## src/rtl/fetch_unit_pkg.sv

```systemverilog
// Shared types and constants for the instruction fetch unit and its queue.
package fetch_unit_pkg;

  localparam logic [3:0] OP_JUMP     = 4'hF;
  localparam int         FETCH_DEPTH = 4;
  localparam int         PC_W        = 12;
  localparam int         INSTR_W     = 16;
  localparam int         CNT_W       = 3;
  localparam int         PTR_W       = 2;

  typedef enum logic [1:0] {
    ST_BOOT  = 2'd0,
    ST_FETCH = 2'd1,
    ST_FLUSH = 2'd2
  } state_t;

  typedef struct packed {
    logic [PC_W-1:0]    pc;
    logic [INSTR_W-1:0] instr;
  } entry_t;

  function automatic logic is_jump(input logic [INSTR_W-1:0] instr);
    return instr[INSTR_W-1:INSTR_W-4] == OP_JUMP;
  endfunction

endpackage

```

## src/rtl/fetch_queue.sv

```systemverilog
// Four-entry instruction queue of {pc, instr} with flush; head reads as zero when empty.
module fetch_queue
  import fetch_unit_pkg::*;
(
  input  logic             CLOCK_50,
  input  logic             reset,
  input  logic             push,
  input  entry_t           push_data,
  input  logic             pop,
  input  logic             flush,
  output entry_t           head,
  output logic             full,
  output logic             empty,
  output logic [CNT_W-1:0] occupancy
);

  entry_t            mem [FETCH_DEPTH];
  logic [PTR_W-1:0]  wr_ptr;
  logic [PTR_W-1:0]  rd_ptr;
  logic [CNT_W-1:0]  count;
  logic              push_ok;
  logic              pop_ok;

  assign full      = (count == CNT_W'(FETCH_DEPTH));
  assign empty     = (count == '0);
  assign occupancy = count;
  assign pop_ok    = pop && !empty;
  assign push_ok   = push && (!full || pop_ok);
  assign head      = empty ? '0 : mem[rd_ptr];

  always_ff @(posedge CLOCK_50) begin
    if (reset || flush) begin
      wr_ptr <= '0;
      rd_ptr <= '0;
      count  <= '0;
    end else begin
      if (push_ok) wr_ptr <= wr_ptr + PTR_W'(1);
      if (pop_ok)  rd_ptr <= rd_ptr + PTR_W'(1);
      case ({push_ok, pop_ok})
        2'b10:   count <= count + CNT_W'(1);
        2'b01:   count <= count - CNT_W'(1);
        default: count <= count;
      endcase
    end
  end

  // Storage carries no reset; stale entries are never visible because head is gated by empty.
  always_ff @(posedge CLOCK_50) begin
    if (push_ok && !reset && !flush) mem[wr_ptr] <= push_data;
  end

endmodule

```

## src/rtl/fetch_unit.sv

```systemverilog
// Instruction fetch: PC sequencing, ROM request issue, in-flight tracking and redirect flush.
// Optional build macro FETCH_EARLY_JUMP_EN follows jump opcodes as they are enqueued.
//
// state    | meaning
// ST_BOOT  | held in reset; no requests
// ST_FETCH | normal issue while queue credit allows
// ST_FLUSH | one cycle after a redirect; first request to the new target
module fetch_unit
  import fetch_unit_pkg::*;
(
  input  logic               CLOCK_50,
  input  logic               reset,
  output logic [PC_W-1:0]    mem_addr,
  output logic               mem_req,
  input  logic [INSTR_W-1:0] mem_q,
  output logic [INSTR_W-1:0] instr_out,
  output logic [PC_W-1:0]    instr_pc,
  output logic               instr_valid,
  input  logic               instr_ready,
  input  logic               redirect,
  input  logic [PC_W-1:0]    redirect_pc
);

  state_t            state;
  state_t            state_nx;
  logic [PC_W-1:0]   fetch_pc;
  logic [PC_W-1:0]   inflight_pc;
  logic              in_flight;
  logic              push;
  logic              pop;
  logic              jump_push;
  logic              credit_ok;
  entry_t            push_data;
  entry_t            head;
  logic              full;
  logic              empty;
  logic [CNT_W-1:0]  occupancy;

  // Responses arriving in a redirect cycle belong to the abandoned path.
  assign push      = in_flight && !redirect;
  assign pop       = instr_valid && instr_ready && !redirect;
  assign push_data = '{pc: inflight_pc, instr: mem_q};
  assign credit_ok = !full && ((occupancy + CNT_W'(in_flight)) < CNT_W'(FETCH_DEPTH));

`ifdef FETCH_EARLY_JUMP_EN
  assign jump_push = push && is_jump(mem_q);
`else
  assign jump_push = 1'b0;
`endif

  fetch_queue u_queue (
    .CLOCK_50  (CLOCK_50),
    .reset     (reset),
    .push      (push),
    .push_data (push_data),
    .pop       (pop),
    .flush     (redirect),
    .head      (head),
    .full      (full),
    .empty     (empty),
    .occupancy (occupancy)
  );

  always_ff @(posedge CLOCK_50) begin
    if (reset) state <= ST_BOOT;
    else       state <= state_nx;
  end

  always_comb begin
    state_nx = state;
    case (state)
      ST_BOOT:  state_nx = ST_FETCH;
      ST_FETCH: if (redirect) state_nx = ST_FLUSH;
      ST_FLUSH: state_nx = redirect ? ST_FLUSH : ST_FETCH;
      default:  state_nx = ST_BOOT;
    endcase
  end

  // The flush cycle issues the redirect target so it is on the bus one cycle after redirect.
  always_comb begin
    mem_req = 1'b0;
    if (!reset && !redirect && credit_ok &&
        (state == ST_FETCH || state == ST_FLUSH))
      mem_req = 1'b1;
  end

  always_ff @(posedge CLOCK_50) begin
    if (reset) begin
      fetch_pc    <= '0;
      inflight_pc <= '0;
      in_flight   <= 1'b0;
    end else begin
      // A request issued alongside an enqueued jump is on the wrong path and is never kept.
      in_flight <= mem_req && !jump_push;
      if (mem_req) inflight_pc <= fetch_pc;
      if (redirect)       fetch_pc <= redirect_pc;
      else if (jump_push) fetch_pc <= mem_q[PC_W-1:0];
      else if (mem_req)   fetch_pc <= fetch_pc + PC_W'(1);
    end
  end

  assign mem_addr    = reset ? '0 : fetch_pc;
  assign instr_valid = !empty && !reset;
  assign instr_out   = instr_valid ? head.instr : '0;
  assign instr_pc    = instr_valid ? head.pc : '0;

endmodule

```

## config.mk

```make
export PLATFORM = asap7
export DESIGN_NAME = fetch_unit
export DESIGN_NICKNAME = d
export VERILOG_FILES = /design/src/rtl/fetch_unit_pkg.sv /design/src/rtl/fetch_queue.sv /design/src/rtl/fetch_unit.sv
export SDC_FILE = /design/constraint.sdc
export NUM_CORES = 1
export LEC_CHECK = 0
export ABC_CLOCK_PERIOD_IN_PS = 770
export BUFFER_PORTS_ARGS = -buffer_cell BUFx2_ASAP7_75t_R
export CAP_MARGIN = 5
export CORE_MARGIN = 1
export CORE_UTILIZATION = 65
export CORNER = TC
export CTS_CLUSTER_SIZE = 16
export DETAILED_ROUTE_END_ITERATION = 10
export GPL_ROUTABILITY_DRIVEN = 0
export PLACE_DENSITY = 0.95
export SETUP_SLACK_MARGIN = 20.0
export SYNTH_ARGS = -nofsm -noshare
export SYNTH_HDL_FRONTEND = slang
export SYNTH_HIERARCHICAL = 1
export SYNTH_MINIMUM_KEEP_SIZE = 0
export SYNTH_SLANG_ARGS = --single-unit
export TNS_END_PERCENT = 30
```

## constraint.sdc

```tcl
# times in ps, capacitances in fF
create_clock -name CLOCK_50 -period 770 [get_ports CLOCK_50]
set_input_delay 154 -clock CLOCK_50 [delete_from_list [all_inputs] [get_ports CLOCK_50]]
set_output_delay 154 -clock CLOCK_50 [all_outputs]
set_load 2 [all_outputs]
```

### Word level (Yosys, flattened, before mapping)

Memory sizes are Yosys's and may differ from the RTL's. A register that Yosys moved wholly into a read port is not among the register bits.
Cells that the tools add are included.
W data, S select, Z words.

* flip-flop bits (word level): 34
* memory bits (writable): 112
* bits of input ports: 32
* output and inout bits: 42
* word-level logic and storage cells: 59
* memories: 1

* add/sub/neg operators: 6
* order comparisons: 1
* eq/ne operators: 6
* muxes and demuxes: 15
* reduce and logical (&&, ||, !) cells: 23

Memory list
* u_queue.mem: words 4, width 28, read ports 1, clocked after memory_dff 1, write ports 1, line fetch_queue.sv:17 `entry_t mem [FETCH_DEPTH];`

Operators by type and width (number)
* $mux W12: 4
* $mux W28: 1
* $mux W16: 1
* $add A12 B1 Y12 const B: 1
* $logic_and A1 B1 Y1: 12
* $mux W2: 4
* $pmux W2 S3: 1
* $pmux W3 S2: 1
* $add A2 B1 Y2 const B: 2
* $eq A2 B1 Y1 const B: 2
* $eq A2 B2 Y1 const B: 2
* $logic_not A1 Y1: 4
* $reduce_bool A2 Y1: 2
* $add A3 B1 Y3: 1
* $add A3 B1 Y3 const B: 1
* $eq A3 B3 Y1 const B: 1
* $logic_not A3 Y1: 1
* $logic_or A1 B1 Y1: 3
* $lt A3 B3 Y1 const B: 1
* $mux W1: 3
* $sub A3 B1 Y3 const B: 1
* $logic_not A2 Y1: 1
* $ne A2 B2 Y1 const B: 1

### Logic depth before layout (Yosys ltp)

Gate-level depths: netlist of the first run.

* word-level depth: 12
* depth in mapped cells: 12
* depth with buffers taken out: 8

### By module

The synthesis of the first run kept the hierarchy.

By module, submodules not included
* fetch_queue: instances 1, cells each 679, area each 85.410 µm², sequential area each 35.284 µm²
* fetch_unit: instances 1, cells each 206, area each 24.174 µm², sequential area each 7.873 µm²

### Least setup slack after synthesis of the first run

OpenSTA, ideal clock, no wires.

* path kind: in2reg
* start point: input reset
* end point: memory u_queue/mem[1][3] in the netlist's numbering
* library setup time: 18.2 ps
* arrival: 433.5 ps
* required time: 751.8 ps
* setup slack: 318.4 ps
* cell stages on the path: 10
* path buffers: 4
* cells stage by stage: BUFx2 -> NOR2x1 -> BUFx2 -> AND3x1 -> OR2x6 -> OA211x2 -> BUFx12f -> BUFx12f -> AND3x1 -> AO21x2

* word-level cells in the longest chain between the ends: 11

Ends and longest elaborated chain
* start, declared: line fetch_unit.sv:12 `input logic reset,`
* $logic_not A1 Y1: line fetch_unit.sv:103 `assign instr_valid = !empty && !reset;`
* $logic_and A1 B1 Y1: line fetch_unit.sv:103
* $logic_and A1 B1 Y1 (2 in a row): line fetch_unit.sv:41 `assign pop = instr_valid && instr_ready && !redirect;`
* via pop: line fetch_unit.sv:30 `logic pop;`
* $logic_and A1 B1 Y1: line fetch_queue.sv:27 `assign pop_ok = pop && !empty;`
* $logic_or A1 B1 Y1: line fetch_queue.sv:28 `assign push_ok = push && (!full || pop_ok);`
* $logic_and A1 B1 Y1: line fetch_queue.sv:28
* $logic_and A1 B1 Y1 (2 in a row): line fetch_queue.sv:49 `if (push_ok && !reset && !flush) mem[wr_ptr] <= push_data;`
* $mux W1: line fetch_queue.sv:49
* $mux W1 (implied by the code): line fetch_queue.sv:49
* end, declared: line fetch_queue.sv:17

The timed path passes the listed nets, and every way through them passes these cells.

### Final worst setup path of the first run

* start point: register u_queue.count[1], in the netlist u_queue/occupancy[1]
* end point: output mem_req

* word-level cells in the longest chain between the ends: 6
* elaborated cells between the ends (all ways): 8
* those cells by class: add/sub (1); order compare (1); eq/ne (1); mux (1); reduce/logical (4)

Ends and longest elaborated chain
* start, declared: line fetch_queue.sv:20 `logic [CNT_W-1:0] count;`
* start signal, assigned: line fetch_queue.sv:40 `2'b10: count <= count + CNT_W'(1);`
* start signal, assigned: line fetch_queue.sv:41 `2'b01: count <= count - CNT_W'(1);`
* start signal, assigned: line fetch_queue.sv:42 `default: count <= count;`
* $eq A3 B3 Y1: line fetch_queue.sv:24 `assign full = (count == CNT_W'(FETCH_DEPTH));`
* via full: line fetch_unit.sv:35 `logic full;`
* $logic_not A1 Y1: line fetch_unit.sv:43 `assign credit_ok = !full && ((occupancy + CNT_W'(in_flight)) < CNT_W'(FETCH_DEPTH));`
* $logic_and A1 B1 Y1: line fetch_unit.sv:43
* $logic_and A1 B1 Y1 (2 in a row): line fetch_unit.sv:82 `if (!reset && !redirect && credit_ok &&`
* $mux W1: line fetch_unit.sv:82
* end, declared: line fetch_unit.sv:14 `output logic mem_req,`

The timed path passes the listed nets, and every way through them passes these cells.

==> impl_results.md, run 1 <==
* Critical path's top delay family: simple AND/OR/NAND/NOR gates
* Synth Register Bits at 148
* Most common cell after layout, fill and taps aside: DFFHQNx1
* Drt via density at 7.674
* Root Driver: BUFx4
* CTS Buffer Depth at 2
* DP Wirelength at around 1300 µm
* Leak pwr at 115.4 nW
* Tot GR Track Use at 0.1174
* First-pass GRT wire length at 3451 µm
* Global routing usage on M3 at 0.2466
* Final worst path period share at 0.7988
* Total CTS buffers at 17
* Final core occ at 0.7220
* Port Buf Inserts at 73
* Post-route DRC at 0
* Antenna violation net count after detailed routing at 0
* Mapped Cells at 885
* Net count, final at 945
* Ys Warns at 33
* Final hold violations at 0
* Setup crit start kind: register
* Grt M4 use at 0.03425
* Clock Pin Slew Worst Setup and Hold Paths at approximately 15 ps
* Tmin final at roughly 620 ps
* Mean post-synth cell area at 0.1238 µm²
* Fin. max-slew vios at 0
* Die area at 224.5 µm²
* Core area at 163.8 µm²
* Die Y at about 15 µm
* Synth unique cells at 36
* Row Count at 47
* Non-Filler Instances at 1020
* Crit Path Class: register to primary output
* Worst setup margin at between 150 and 200 ps
* Max-cap viol count at 0
* Fillers at 680
* Post-CTS Setup Bufs at 0
* Post-synthesis sequential area ratio at 0.3938
* Pre-CTS setup slack at 165.6 ps
* Setup_tns at 0 ps
* Routed vias at just under 8000
* Ant. Diodes at 0
* Post-CTS sizing at 0
* Largest stage delay, worst path at roughly 80 ps
* Synthesis-to-layout area growth at 7.904%
* Least-Margin Pin Slew at between 200 and 250 ps
* CTS sink cnt at 148
* Setup-failing EPs final at 0
* DR iter-0 viols at 172
* Worst-skew pair later-pin latency at 85 ps
* Grt M2 use at 0.2602
* Share of layout cells above drive strength 1 at 0.3369
* Io pins at between 70 and 80
* Status: completed
* WL/cell at 2.123 µm
* Maximum vdd drop at 1797 µV
* Worst setup EP type: primary output
* Grt peak-use layer: M2
* Synthesized net count at 917
* Total gr overflow at 0
* CP max FO at 21
* Hold crit path type: register to register
* Worst-path cell chain: NAND2x2, NOR2x1, OR4x1, OR3x1, INVx2, BUFx2
* Relative slew slack at 0.3364
* Die X at 14.98 µm
* Max Freq at 1.626 GHz
* Most frequent cells in the layout: DFFHQNx1 (146), INVx1 (121), AO21x1 (92), OA211x2 (76), BUFx2 (74)
* Crit path required time at 616 ps
* RSZ-0062 raised after global routing: no
* Dpl cells at 988
* CTS tree: done
* Cell Area, Synth at between 100 and 150 µm²
* Slowest cell on the critical path: OR3x1
* Worst Skew at 5.573 ps
* Buf+Inv Stages, Crit Path at 2
* Final WL at 2165 µm
* CTS H-tree lvls at 4
* 1st-pass router iterations at 4
* Vias in the first global route at between 7000 and 8000
* Data arrival, critical path at between 400 and 500 ps
* Initial Util at 0.6691
* Pin count of the biggest net entering global routing at 67
* Power Dens Cells at 5098 nW/µm²
* Post-CTS Hold Fix Bufs at 0
-- per-stage QoR --
step           power, mW  hold WS (ps)  area (µm²)
2_1_floorplan     0.3384         63.64       109.6
3_5_place_dp      0.3469         65.04       111.8
5_1_grt           0.6131         67.21       118.2
6_report          0.6028         65.05       118.2
3_3_place_gp      0.3454         64.88       111.8
4_1_cts           0.6019         65.29       118.2
-- path summary, 6_finish.rpt --
path / endpoint / slack [ps] / from / cells past startpoint
hold reg to reg: u_queue/mem[3][18] / 65 / u_queue/mem[3][18] / 2
hold / removal: u_queue/mem[3][18] / 65 / u_queue/mem[3][18] / 2
setup reg to reg: u_queue/mem[1][4] / 250 / u_queue/occupancy[2] / 10
setup / recovery: mem_req / 155 / u_queue/occupancy[1] / 6
-- cell families after synthesis --
family                     count (synthesis)  share of synthesized area
adders and majority gates                  1                   0.001197
buffers and inverters                    195                     0.1107
xor gates and xnor gates                   5                   0.007451
AOI/OAI and AO/OA                        315                     0.3047
and+or+nand+nor                          221                     0.1821
DFF                                      148                     0.3938
-- cells in the mapped netlist --
master	n	area, µm²
AND2x2	38	3.324
AND2x4	1	0.1458
AND3x1	62	5.424
AND4x1	2	0.2041
AO21x1	92	8.048
AO21x2	28	2.858
AO22x1	3	0.3937
AO32x1	6	0.6998
AOI211x1	2	0.3499
AOI21x1	62	7.232
BUFx12f	3	0.7873
BUFx2	43	3.135
BUFx3	17	1.487
BUFx4f	3	0.3499
BUFx6f	7	1.021
DFFHQNx1	148	43.16
INVx1	121	5.293
INVx2	1	0.05832
MAJx2	1	0.1312
NAND2x1	70	6.124
NAND2x2	3	0.4374
NAND3x1	1	0.1604
NOR2x1	25	2.187
NOR3x1	1	0.1604
OA211x2	76	8.865
OA21x2	40	4.082
OA31x2	1	0.2187
OAI21x1	3	0.3499
OAI22x1	2	0.2916
OR2x2	2	0.1750
OR2x6	1	0.1750
OR3x1	8	0.6998
OR4x1	5	0.5103
OR5x1	2	0.2333
XNOR2x1	1	0.1750
XNOR2x2	4	0.6415
-- state kept, by name (all words and copies together) (netlist names), named ones only --
signal / cells
fetch_pc: 12
in_flight: 1
inflight_pc: 12
state: 2
u_queue/mem: 112
u_queue/occupancy: 3
u_queue/rd_ptr: 2
u_queue/wr_ptr: 2
-- layout make-up --
type	instances	area, µm²	area share
Multi-Input combinational cell	542	54.30	0.4592
Sequential cell	148	43.20	0.3654
Timing Repair Buffer	82	6.167	0.05216
Clock buffer	27	6.036	0.05105
Inverter	122	5.351	0.04525
Tap cell	94	2.741	0.02318
Clock inverter	5	0.4520	0.003822
-- report_power, final --
part / internal [mW] / switching, mW / total [mW]
registers: 0.256 / 0.0162 / 0.272
logic: 0.0412 / 0.0280 / 0.0692
clock network: 0.168 / 0.0934 / 0.261
-- metal layers --
metal | vias to the layer above | wire length, µm
M1 | 3029 | -
M2 | 4078 | 708
M3 | 656 | 1114
M4 | 64 | 289
M5 | 0 | 53
M6 | 0 | 0
M7 | - | 0
-- worst reg2reg max path: cells and delay by family, from the launching register on --
family	cells	stage delay, ps
flops	1	85
buf+inv	3	164
compound gates	2	81
simple gates	5	176
Power figures use the tool's default switching activity.
==> run 2: changes to the inputs <==
- ABC_CLOCK_PERIOD_IN_PS: 770 -> 591
- CORE_UTILIZATION: 65 -> 60
- PLACE_DENSITY: 0.95 -> 0.89
- clock period: 770 -> 591 ps (I/O delays scaled with it)
==> run 2 against run 1 <==
Worst setup slack worse by 67 ps. Utilization fell by 5.9 points. Clock power rose by 15%. Die area grew 7.2%. Hold slack lost 3.5 ps.
==> impl_results.md, run 2 (synthesis results as in run 1) <==
* Status: completed
* Row Count at 49
* Clock Pin Slew Worst Setup and Hold Paths at 15 ps
* Net count, final at 948
* Crit Path Class: register to primary output
* Worst setup margin at slightly below 90 ps
* Setup-failing EPs final at 0
* CTS tree: done
* R2R cell count at 9
* Die Y at 15.51 µm
* Fin. max-slew vios at 0
* Top reg by flops: u_queue/mem
* Most common cell after layout, fill and taps aside: DFFHQNx1
* Dpl cells at about 1000
* Post-CTS Hold Fix Bufs at 0
* FF-to-FF setup slack at 160 ps
* Core area at 177.9 µm²
* Root Driver: BUFx4
* Least-Margin Pin Slew at 205.0 ps
* Hold crit path type: primary input to register
* Slowest cell on the critical path: DFFHQNx3
* Setup crit start kind: register
* CTS sink cnt at approximately 150
* Most frequent cells in the layout: DFFHQNx1 (146), INVx1 (121), AO21x1 (92), BUFx2 (77), OA211x2 (76)
* Leak pwr at 114.8 nW
* Drt via density at 7.505
* Routed vias at 7708
* Total gr overflow at 0
* Largest stage delay, worst path at around 110 ps
* Die area at around 240 µm²
* Max Freq at 1.988 GHz
* 1st-pass router iterations at 4
* Setup_tns at 0 ps
* Worst Skew at 5.243 ps
* Hold Path Origin: mem_q[9]
* Pre-CTS setup slack at approximately 84 ps
* Pin count of the biggest net entering global routing at 46
* RSZ-0062 raised after global routing: no
* Post-CTS Setup Bufs at 0
* Tmin final at 503.1 ps
* WL/cell at around 2 µm
* DR iter-0 viols at 178
* Post-CTS sizing at 0
* Share of layout cells above drive strength 1 at 0.3391
* Largest regs: u_queue/mem: 112 flops, fetch_pc: 12 flops, inflight_pc: 12 flops
* Hold Crit Depth at 2
* Reg-to-Reg Start: u_queue/occupancy[2]
* Post-route DRC at 0
* Final hold violations at 0
* Non-Filler Instances at a little over 1000
* Initial Util at 0.6160
* Worst-path cell chain: BUFx6f, NAND2x1, OA211x2, OA21x2, AND2x2, BUFx2
* First-pass GRT wire length at 3276 µm
* CTS H-tree lvls at 4
* DP Wirelength at ~1300 µm
* Worst setup EP type: primary output
* Crit path required time at 473 ps
* M4 WL at 262 µm
* Relative slew slack at 0.3594
* CP max FO at 45
* Design Area, Final at 117.9 µm²
* CTS Buffer Depth at 2
* Worst Hold Endpoint: u_queue/mem[2][9]
* Vias in the first global route at 7048
* Post-DP Area at between 100 and 150 µm²
* WL M2 at 732 µm
* Reg2reg end: u_queue/mem[1][15]
* Largest register FFs at 112
* Tot GR Track Use at 0.1027
* M3 routed WL at roughly 1000 µm
* Data arrival, critical path at 385 ps
* Synthesis-to-layout area growth at 7.571%
* Die X at approximately 16 µm
* Io pins at 74
* Power Dens Cells at 6303 nW/µm²
* Final worst path period share at 0.8512
* Port Buf Inserts at 73
* Maximum vdd drop at between 2000 and 2500 µV
* Max-cap viol count at 0
* Worst-skew pair later-pin latency at 83 ps
* Ant. Diodes at 0
* Final WL at between 2000 and 2500 µm
* Antenna violation net count after detailed routing at 0
* Total CTS buffers at 17
==> run 2: changes by cell type in the layout (fill, tap and decap cells not counted), sizes merged <==
cell,previous run,this run
BUF,109,114
INV,127,125
==> run 2: worst max-delay path, delay by kind of cell, from the launching register on <==
family / cells / cell delay, ps
AOI/OAI and AO/OA: 2 / 62
buffers and inverters: 2 / 77
DFF: 1 / 112
and+or+nand+nor: 2 / 35
==> run 2: worst max path at each step <==
| stage | to | cells past startpoint |
|---|---|---|
| after floorplan | u_queue/mem[1][3] | 10 |
| after global placement | u_queue/mem[1][11] | 8 |
| after detailed placement | u_queue/mem[1][24] | 8 |
| after CTS | instr_out[13] | 6 |
| after global routing | instr_out[11] | 5 |
| final | instr_out[10] | 6 |
==> run 2: per-layer routing <==
metal,share of wire,GRT usage
M5,0.024,0.02733
M2,0.36,0.2371
M6,0,0
M7,0,0
M4,0.13,0.02890
M3,0.49,0.2061
==> run 2: through the flow <==
| step | utilization | total power [mW] | hold WS (ps) |
|---|---|---|---|
| 3_3_place_gp | 0.6310 | 0.4505 | 64.86 |
| 6_report | 0.6627 | 0.7429 | 61.51 |
| 2_1_floorplan | - | 0.4408 | 63.64 |
| 3_5_place_dp | 0.6310 | 0.4521 | 65.07 |
| 4_1_cts | 0.6627 | 0.7436 | 59.50 |
| 5_1_grt | 0.6627 | 0.7578 | 56.70 |
==> run 2: where the power goes <==
| group | switching [mW] | internal (mW) |
|---|---|---|
| registers | 0.0215 | 0.334 |
| logic | 0.0348 | 0.0537 |
| clock network | 0.114 | 0.185 |
==> run 2: layout make-up <==
class                           count  area (µm²)
Fill cell                         855       60.01
Sequential cell                   148       43.20
Clock inverter                      3      0.2770
Inverter                          122       5.351
Timing Repair Buffer               85       6.546
Clock buffer                       29       5.351
Multi-Input combinational cell    542       54.30
Tap cell                           98       2.858
==> run 3: changes to the inputs <==
- ABC_CLOCK_PERIOD_IN_PS: 591 -> 450
- CORE_ASPECT_RATIO: not set -> 0.8
- CORE_UTILIZATION: 60 -> 54
- PLACE_DENSITY: 0.89 -> 0.85
- clock period: 591 -> 450 ps (I/O delays scaled with it)
==> run 3 against run 2 <==
Combinational power grew 33%. Routed wire length grew 2.6%. Utilization shrank 6.3 points. Clock power grew 16%. Flip-flop and latch count is the same. Via count grew 0.44%. Sequential share of layout area shrank 0.088 points. Register-to-register slack lost 97 ps. Non-clock buffer count grew 12. Clock skew shrank 0.66 ps. Largest cell class unchanged. Largest power group unchanged.
==> impl_results.md, run 3 (synthesis results as in run 1) <==
* R2R cell count at 9
* Worst Skew at 4.581 ps
* WL/cell at 2.036 µm
* CTS tree: done
* Total gr overflow at 0
* Largest regs: u_queue/mem: 112 flops, fetch_pc: 12 flops, inflight_pc: 12 flops
* Hold Crit Depth at 2
* Max-cap viol count at 0
* Maximum vdd drop at between 3000 and 4000 µV
* Row Count at 46
* Reg-to-Reg Start: u_queue/occupancy[0]
* Setup crit start kind: register
* Clock Pin Slew Worst Setup and Hold Paths at ~15 ps
* Tmin final at 418.2 ps
* Fin. max-slew vios at 0
* Root Driver: BUFx4
* 1st-pass router iterations at 4
* Total CTS buffers at 17
* Die area at 264.2 µm²
* Setup-failing EPs final at 0
* Net count, final at 960
* FF-to-FF setup slack at 63 ps
* Dpl cells at around 1000
* Data arrival, critical path at 328 ps
* Largest register FFs at 112
* Port Buf Inserts at 73
* Routed vias at 7742
* Hold crit path type: primary input to register
* Hold Path Origin: mem_q[5]
* Final hold violations at 0
* Leak pwr at 116.7 nW
* RSZ-0062 raised after global routing: no
* Io pins at 74
* Share of layout cells above drive strength 1 at 0.3486
* Setup_tns at 0 ps
* Reg2reg end: u_queue/mem[1][13]
* Status: completed
* Post-route DRC at 0
* Synthesis-to-layout area growth at 7.904%
* Max Freq at 2.391 GHz
* Crit Path Class: register to primary output
* Worst Hold Endpoint: u_queue/mem[2][5]
* Core area at 197.2 µm²
* Drt via density at approximately 7.5
* CTS H-tree lvls at 4
* Hold Slack at about 33 ps
* Post-CTS Hold Fix Bufs at 0
* CTS Buffer Depth at 2
* Final core occ at 0.5997
* Most common cell after layout, fill and taps aside: DFFHQNx1
* Relative slew slack at 0.5739
* Worst setup EP type: primary output
* Final worst path period share at 0.9293
* Vias in the first global route at 7110
* CP max FO at 24
* DP Wirelength at between 1000 and 1500 µm
* Most frequent cells in the layout: DFFHQNx1 (144), INVx1 (120), AO21x1 (92), OA211x2 (76), BUFx2 (76)
* Ant. Diodes at 0
* Tot GR Track Use at 0.09769
* Worst-skew pair later-pin latency at 83 ps
* First-pass GRT wire length at 3359 µm
* Power Dens Cells at 7875 nW/µm²
* Crit path required time at 360 ps
* Final WL at 2097 µm
* Non-Filler Instances at 1030
* Antenna violation net count after detailed routing at 0
* Least-Margin Pin Slew at 136.3 ps
* Fillers at 1038
* Top reg by flops: u_queue/mem
* CTS sink cnt at 148
* Die Y at 14.74 µm
* Pin count of the biggest net entering global routing at 57
* Initial Util at 0.5558
* DR iter-0 viols at 190
* Die X at 17.93 µm
run 3: cell count changes in the layout (fill, tap and decap cells not counted), sizes merged:
cell and change:
INV -1, BUF +10
run 3: worst max-delay path, cell delays in order, from the launching register on:
cell and delay (ps):
DFFHQNx3 88, BUFx6f 38, OA211x2 42, OA21x2 25, AND2x2 20, BUFx2 21
run 3: metrics by stage:
step	worst slack (ps)	total power, mW	cell area [µm²]
after floorplan	62.37	0.5789	109.6
after global placement	59.77	0.5919	112.9
after detailed placement	55.57	0.5939	112.9
after CTS	22.61	0.9316	118.0
after global routing	19.57	0.9512	118.2
final	31.82	0.9311	118.2
run 3: worst max-delay path by stage:
stage	start	end	slack (ps)	depth (start not counted)
global placement	reset	u_queue/mem[1][16]	60	6
CTS	u_queue/occupancy[1]	instr_pc[10]	23	6
finish	register	instr_out[3]	32	5
floorplan	reset	u_queue/mem[1][3]	62	10
detailed placement	reset	u_queue/mem[1][18]	56	6
global route	register	instr_out[13]	20	6
run 3: area by class of cell:
cell class | count | area (µm²) | share of cell area
flip-flops and latches | 148 | 43.23 | 0.3656
well taps | 92 | 2.683 | 0.02269
clock buffers | 27 | 4.666 | 0.03946
multi-input cells | 542 | 54.30 | 0.4592
clock inverters | 2 | 0.1458 | 0.001233
repair buffers | 97 | 7.859 | 0.06646
inverters | 122 | 5.365 | 0.04538
run 3: per-layer routing:
layer,part of all wire,wire length (µm),track usage,vias to the layer above
M7,0,0,0,-
M3,0.48,1017,0.1952,479
M2,0.37,780,0.2264,4134
M5,0.029,60,0.02596,2
M4,0.11,236,0.02673,71
M6,0.00048,1,0,0
M1,-,-,-,3056
run 3: repair_timing:
| item | in CTS | in global routing |
|---|---|---|
| gates resized for setup | 1 | 4 |
| setup buffers | 3 | 1 |
| endpoints found under the setup margin | 28 | 29 |
run 3: power breakdown:
group | internal (mW) | leakage (nW) | switching, mW
clock network | 0.207 | 6.86 | 0.141
registers | 0.439 | 32.9 | 0.0267
logic | 0.0714 | 77.0 | 0.0461
